--- src/rtl/lfsr_chk_status_reg.sv ---
// Packet status holding register with valid/ready output handshake.
// Ports: load/load_data in, status_tvalid/tdata/tready stream, space = can load.
module lfsr_chk_status_reg #(
  parameter int W = 33
) (
  input  logic         aclk,
  input  logic         aresetn,
  input  logic         load,
  input  logic [W-1:0] load_data,
  input  logic         status_tready,
  output logic         status_tvalid,
  output logic [W-1:0] status_tdata,
  output logic         space
);

  assign space = !status_tvalid || status_tready;

  always_ff @(posedge aclk or negedge aresetn) begin
    if (!aresetn) begin
      status_tvalid <= 1'b0;
      status_tdata  <= '0;
    end else if (load) begin
      status_tvalid <= 1'b1;
      status_tdata  <= load_data;
    end else if (status_tready) begin
      status_tvalid <= 1'b0;
    end
  end

endmodule

--- config.mk ---
export PLATFORM = asap7
export DESIGN_NAME = lfsr_chk_status_reg
export DESIGN_NICKNAME = d
export VERILOG_FILES = /design/src/rtl/lfsr_chk_status_reg.sv
export SDC_FILE = /design/constraint.sdc
export NUM_CORES = 1
export LEC_CHECK = 0
export ABC_CLOCK_PERIOD_IN_PS = 96
export BUFFER_PORTS_ARGS = -buffer_cell BUFx2_ASAP7_75t_R
export CAP_MARGIN = 0
export CORE_ASPECT_RATIO = 0.9
export CORE_MARGIN = 2
export CORE_UTILIZATION = 45
export CORNER = BC
export DETAILED_ROUTE_END_ITERATION = 7
export PLACE_DENSITY = 0.76
export SYNTH_ARGS = -nofsm -noshare
export SYNTH_HDL_FRONTEND = slang
export SYNTH_SLANG_ARGS = --single-unit
--- constraint.sdc ---
# times in ps, capacitances in fF
create_clock -name aclk -period 96 [get_ports aclk]
set_input_delay 19.2 -clock aclk [delete_from_list [all_inputs] [get_ports aclk]]
set_output_delay 19.2 -clock aclk [all_outputs]
set_load 0.5 [all_outputs]
## After elaboration in Yosys (flattened, before gate mapping)

Index checks and enable logic that the tools add are counted.

- Mux-type cells: 2
- Reduce and logical (&&, ||, !) cells: 3

Operators with widths:

| kind | number |
|---|---|
| $mux W1 | 2 |
| $reduce_bool A2 Y1 | 1 |
| $logic_not A1 Y1 | 1 |
| $logic_or A1 B1 Y1 | 1 |

- Logic and storage cells: 7
- Output and inout bits: 35
- Bits of input ports: 37
- Register bits after elaboration: 34

## Logic depth before layout (Yosys ltp)

Gate-level depths: netlist of the first run.

- Depth after elaboration: 2
- Gate-level depth with buffers: 3
- Mapped depth without buffers: 2

## Least setup slack after synthesis of the first run

No wires, ideal clock.

- Kind: register to register
- Start point: reg, netlist name status_tvalid
- End point: reg status_tvalid
- Setup slack: 16.2 ps
- Data arrival time: 64.8 ps
- Stages on the path, launching flop included: 3
- Clock period less this slack: 79.8 ps
- Setup time: 15.0 ps
- Path buffers: 0
- Cells stage by stage: DFFASRHQNx1 OR2x2 NAND2x1

RTL lines:

| element | line | source |
|---|---|---|
| end signal: assignment | 20 | `status_tvalid <= 1'b0;` |
| end signal: assignment | 23 | `status_tvalid <= 1'b1;` |
| end signal: assignment | 26 | `status_tvalid <= 1'b0;` |
| end: declaration | 11 | `output logic status_tvalid,` |

## Worst setup path after layout of the first run

- Start point: reg status_tvalid
- End point: out space

- Cells in the longest elaborated chain, start to end: 2

Ends and longest elaborated chain:

| element | line | source |
|---|---|---|
| $logic_not A1 Y1 | 16 | `assign space = !status_tvalid \|\| status_tready;` |
| $logic_or A1 B1 Y1 | 16 |  |
| end: declaration | 13 | `output logic space` |

No other way between the ends.

==> results.txt, run 1 <==
* Critical path's top delay family: flip-flops
- Filler cell count in the final layout: roughly 260
* Average footprint of a synthesized cell: ~0.15 um^2
* Area of the placeable core: ~45 um^2
- Crit path time final: 134 ps
- TritonCTS built the clock tree.
- At the worst endpoint, the required time is around 77 ps.
- Number of design-rule violations left by the first detailed-router iteration: 34
* Height of the die: 10.6 um
- Pin count of the biggest net entering global routing: 19
* Proportion of layout cells with a drive suffix above 1: 0.632
* Initial cell density of the core: 0.480
- DP HPWL: 421 um
* M2 WL: a little under 200 um
* Area of the mapped netlist: 21.6 um^2
- For the final database, setup skew stands at 0 ps.
* Type of the setup path with the least slack: flop to output pin
- In this design, the stage delay of the slowest critical-path cell is 45 ps.
- In this run the worst path has a maximum fanout of 2.
* Top-level I/O count: 72
- Setup repair after global routing could not meet its margin everywhere.
- Mean routed wirelength per cell: ~1.7 um
- At the end of the flow, the number of nets in the layout was about 330.
- Number of remaining DRC errors: 0
- In the synthesized netlist the dominant register cell turns out to be DFFASRHQNx1.
* Count of synthesis-stage warnings from yosys: 1
* Maximum clock frequency: 7480 MHz
* Standard-cell row count: 23
- Final setup viols: 43
- The first global-routing pass estimated 857 um of wire.
- Overall power consumption after layout is estimated at ~1.1 mW.
- The share of the Yosys chip area taken by registers is 0.597.
- Yosys cell types: 11
- Instance count of the mapped netlist: between 100 and 150
- Counting every sink on the clock net gives 34.
- The pre-antenna-repair detailed-routing pass consisted of 2 iterations.
* End-of-flow core utilization: 0.748
- The final layout contains routed wiring with a total length of 556 um.
- Setup TNS Final: -924 ps
- Wire length on M3: 252 um
- The number of hold violations in the final report is 0.
- Floorplan die area: around 120 um^2
- Cell Pwr Density: roughly 33,000 nW/um^2
- STA classifies the critical path startpoint as a flop.
- Routability congestion estimate: approximately 0.54
- The critical path goes through OR2x2 -> BUFx3.
- Hold is met by about 2.3 ps.
- Basic-gate share of the synthesized area counting and, or, nand and nor cells: 0.142
* Clock Tree Buf Depth: 2
- Via count: 1,740
- CTS placed an instance of BUFx2 at the clock tree root.
- Worst-margin pin slew: between 30 and 40 ps
- Skew-Pair Late Insertion Delay: between 30 and 40 ps
- In the routed layout, each cell is associated on average with a via count of between 5 and 6.
- Total global routing overflow: 0
- P_leak: 16.7 nW
- Number of diodes: 0
* Asr flop ratio synth: 1.00
- Post-route cell area: between 30 and 40 um^2
* CTS Buf Count: 5
- Dividing the final minimum period by the clock period gives 1.39.
* Number of global-route vias before repair: 1,617
- Clock input transition at the sequential cells of the worst setup and hold paths: about 22 ps
- Final number of max-transition violations: 0
- Of the total synthesized cell area, the portion taken by full adders, half adders and majority gates is 0.
- Post-synth top area share: 0.597
- The share of the synthesized area in compound gates (AO/OA/AOI/OAI) is 0.154.
* Leading cell types by total area after synthesis: DFFASRHQNx1 60%, AO21x2 14%, AND2x2 13%
- Library cell with the largest summed area after synthesis: DFFASRHQNx1
- Routed wl M4: around 77 um
- For this design, the slowest cell found on the critical path is DFFASRHQNx1.
- XOR/XNOR share of the synthesized area: 0
* Violated checks: setup timing
* CTS H-Tree Depth: 2
* List of most frequent post-synthesis cells: 34 x DFFASRHQNx1, 34 x INVx1, 33 x AND2x2, 30 x AO21x2
- Placed cell areas: around 30 um^2
* CP Data Arrival Time: ~110 ps
- Number of buffer and inverter instances along the worst setup path: 1
- Chip width: about 11 um
- The tool flagged a number of max-cap violations equal to 0.
- Critical path endpoint category: output pin
- Total of flip-flops plus latches after synthesis: 34
* Worst Slack Setup Final: -37.7 ps
- Headroom to the max-slew limit came out at 0.879.
- In the global route stage, overall resource usage came out at 0.0578.
- Post-detailed-route count of antenna-violating nets: 0
- The flow ran to the end, but the final reports show violations.
* Port Buffers: roughly 70
* Hold crit path type: primary input to async pin
- The worst-case IR drop observed on VDD is 11.1 mV.
- By area, the combinational part of the netlist is dominated by compound AO/OA/AOI/OAI gates.
- Syn-to-layout area delta: 55.7%
## registers in the layout (all words and copies together) (netlist names)
name,flops
status_tvalid,1
status_tdata,33
## path summary, 6_finish.rpt
kind,from,slack (ps),cells past startpoint,end
max reg2reg,status_tdata[12],-5,4,status_tdata[12]
min,aresetn,2,3,status_tdata[8]
max in group asynchronous,aresetn,71,3,status_tdata[10]
max,status_tvalid,-38,2,space
min reg2reg,status_tdata[31],49,2,status_tdata[31]
min in group aclk,load_data[30],4,3,status_tdata[30]
## repair_timing
item / CTS / global route
hold buffers: 2 / 0
setup endpoints to repair: 35 / 36
setup buffers: 19 / 9
gates resized for setup: 35 / 0
pin swaps: 1 / 2
cloned: 0 / 0
endpoints found under the hold margin: 11 / 0
## final cells by class
cell class	instances	area, um^2	share of cell area
Sequential cell	34	12.9	0.384
Timing Repair Buffer	110	9.42	0.280
Multi-Input combinational cell	68	6.39	0.190
Inverter	35	1.56	0.0464
Tie cell	34	1.49	0.0443
Tap cell	46	1.34	0.0399
Clock buffer	7	0.510	0.0152
## logic make-up (layout without fill, tap and decap cells)
family,after synthesis,after routing
other,1,34
AOI/OAI and AO/OA,33,33
buffers and inverters,41,152
DFF,34,34
and+or+nand+nor,35,35
## tightest hold or removal path, cell delays in order
cell and delay (ps):
BUFx2 10, BUFx2 16, BUFx6f 16
## routing by layer
layer	global-route usage	vias up	part of all wire
M2	0.115	892	0.35
M4	0.0407	41	0.14
M5	0.0212	0	0.058
M1	-	675	-
M6	0	0	0
M7	0	-	0
M3	0.108	132	0.45
## report_power, final
group / switching, mW / leakage [nW] / total, mW / internal [mW]
clock: 0.165 / 0.304 / 0.261 / 0.0968
sequential: 0.0142 / 3.94 / 0.484 / 0.469
combinational: 0.129 / 12.5 / 0.351 / 0.222
total: 0.308 / 16.7 / 1.10 / 0.788
## stage by stage
| stage | worst slack [ps] | instances |
|---|---|---|
| CTS | -38.0 | 325 |
| global route | -42.2 | 334 |
| finish | -37.7 | 334 |
| global placement | -5.33 | 297 |
| detailed placement | -5.82 | 297 |
| floorplan | 16.2 | 177 |
## cells in the final DEF, fill, tap and decap left out, types with 3 or more instances in the layout
master        n
AND2x2       33
DFFASRHQNx1  34
TIEHIx1      34
AO21x1        3
BUFx6f        6
BUFx3        66
INVx1        34
AO21x2       30
BUFx2        45
Power figures use the tool's default switching activity.
==> run 2: changes to the inputs <==
--- a/config.mk
+++ b/config.mk
@@ -13,7 +13,9 @@
 export CORE_UTILIZATION = 45
 export CORNER = BC
 export DETAILED_ROUTE_END_ITERATION = 7
+export GPL_TIMING_DRIVEN = 0
 export PLACE_DENSITY = 0.76
 export SYNTH_ARGS = -nofsm -noshare
 export SYNTH_HDL_FRONTEND = slang
 export SYNTH_SLANG_ARGS = --single-unit
+export TNS_END_PERCENT = 20
==> run 2 against run 1 <==
  * The run still ends with setup timing unresolved
  * Worst hold slack better by 1.3 ps
  * Via count down 8.0%
  * Combinational power shrank 16%
  * Cell count fell by 7.8%
  * Critical path depth did not move
  * Sequential power barely moved
  * Clock power down 2%
  * Count of clock-buffer cells in the layout did not move
  * Routed wire length fell by 8.6%
  * Power decreased by 5.6%
  * First-iteration DRC count down 26%
  * Critical endpoint unchanged
==> results.txt, run 2 (synthesized netlist as in run 1, its figures left out) <==
* Max-cap violations: 0
- The clock reaches the later pin of the worst-skew pair after ~36 ps.
* Nets@finish: 299
- Data arrives at the worst endpoint at ~110 ps.
* Number of design-rule violations left by the first detailed-router iteration: 25
- The via count of the first global-routing pass came to 1,516.
- In the final layout, the multi-input gates occupy 6.39 um^2.
- Top-level I/O count: 72
- The first global-routing pass estimated a little under 800 um of wire.
- TritonCTS built the clock tree.
* Worst Slack Setup Final: -36.3 ps
* Number of diodes: 0
* Critical path endpoint category: output pin
- The register with the most flip-flops in the layout has 33 of them.
- Mean routed wirelength per cell: approximately 1.6 um
* Worst vdd ir: 10.5 mV
* Origin of the worst min-delay path: load_data[29]
* Regs by FF count: status_tdata x33, status_tvalid x1
- STA classifies the critical path startpoint as a flop.
- Global-route usage over all layers: 0.0537
* Required time reported for the critical path endpoint: 77 ps
* Reg with most FFs: status_tdata
* Initial cell density of the core: 0.480
- The HPWL after detailed placement is between 400 and 500 um.
- Routability-driven placement finished with a final weighted congestion of about 0.52.
- In this run the critical register-to-register path is launched from status_tvalid.
* Via count normalized by instance count: between 5 and 6
- Clock sink count: 34
- The die is ~11 um tall.
- Pin count of the biggest net entering global routing: 35
- On the final layout, the worst hold slack is between 3 and 4 ps.
- The number of pins with negative max-slew slack in the final report was 0.
- Post-Place Setup Slack: -14.6 ps
* CTS Buf Count: 5
- The total overflow left after global routing is 0.
* P_leak: between 10 and 15 nW
- Area of all sequential standard cells: about 13 um^2
- For the pin with the worst max-slew slack, the measured transition is 119 ps.
- Clock Tree Buf Depth: 2
- Chip width: around 11 um
- Cell Pwr Density: between 30,000 and 40,000 nW/um^2
* Final setup viols: 35
- Number of iterations in the first detailed-routing pass: 3
* Most used cells in the layout excluding fill and tap cells: 44 x BUFx3, 44 x BUFx2, 34 x INVx1, 34 x DFFASRHQNx1, 34 x TIEHIx1
- For flop-to-flop paths, the worst setup slack is just under 1 ps.
- R2R depth: 3
* Post-detailed-route count of antenna-violating nets: 0
* Area of the placeable core: between 40 and 50 um^2
* Proportion of layout cells with a drive suffix above 1: 0.595
- Input and output buffers added on the ports amount to slightly above 70.
- Largest clock skew in the final design: 0 ps
* Outcome: complete, but fails checks
- Worst rel slew slack: 0.627
- Setup repair after global routing could not meet its margin everywhere.
- The root buffer cell chosen for the clock tree is BUFx2.
- Syn-to-layout area delta: 44.4%
* Via count: between 1,500 and 2,000
* Filler cell count in the final layout: 263
- After layout, the minimum clock period comes to about 130 ps.
- Number of remaining DRC errors: 0
- Number of hold violations in the final report: 0
- Standard-cell row count: 23
* Number of cells on the worst hold path: 3
- Launching instance or port of the critical path: status_tvalid
- Maximum clock frequency: between 7000 and 8000 MHz
- Violated checks: setup timing
* Type of the setup path with the least slack: flop to output pin
* CTS H-Tree Depth: 2
- Floorplan die area: 119 um^2
- Wires add up to 508 um.
- Hold crit path type: primary input to flop
* Clock input transition at the sequential cells of the worst setup and hold paths: roughly 21 ps
- CP max FO: 2
- Post-route fraction of the period consumed by the critical path: 1.38
-- run 2: metal layers --
layer / part of all wire / up-vias / GRT usage / wire, um
M7: 0 / - / 0 / 0
M6: 0 / 0 / 0 / 0
M5: 0.093 / 0 / 0.0307 / 47
M4: 0.15 / 43 / 0.0414 / 76
M3: 0.42 / 136 / 0.0922 / 213
M2: 0.33 / 798 / 0.104 / 170
M1: - / 623 / - / -
-- run 2: path summary, 6_finish.rpt --
path | end
max in group asynchronous | status_tdata[10]
min | status_tdata[29]
min reg2reg | status_tdata[29]
max | space
max reg2reg | status_tvalid
min in group asynchronous | status_tdata[26]
-- run 2: worst max-delay path, stage by stage (launching register included) --
cell and delay [ps]:
DFFASRHQNx1 44, OR2x2 20, BUFx3 12
-- run 2: cell type report --
class	count	area share
Buffer	6	0.0225
Clock buffer	7	0.0164
Inverter	35	0.0501
Multi-Input combinational cell	68	0.205
Sequential cell	34	0.414
Tap cell	46	0.0431
Tie cell	34	0.0477
Timing Repair Buffer	78	0.202
-- run 2: what timing repair did --
item | CTS | global route
pin swaps | 1 | 1
setup endpoints to repair | 35 | 36
endpoints found under the hold margin | 0 | 5
hold buffers | 0 | 1
setup buffers | 4 | 2
gates resized for setup | 35 | 0
-- run 2: power breakdown --
| part | internal [mW] | switching, mW |
|---|---|---|
| logic | 0.178 | 0.116 |
| registers | 0.470 | 0.0140 |
| clock network | 0.0967 | 0.159 |
| total | 0.745 | 0.290 |
-- run 2: per-stage QoR --
step	util	total power, mW	cell area [um^2]	cells	TNS, ps
global route	0.693	1.08	31.2	308	-1057
global placement	0.657	0.757	29.5	294	-424
detailed placement	0.657	0.760	29.5	294	-415
floorplan	-	0.643	23.0	177	0
CTS	0.688	1.04	30.9	305	-914
finish	0.693	1.03	31.2	308	-860
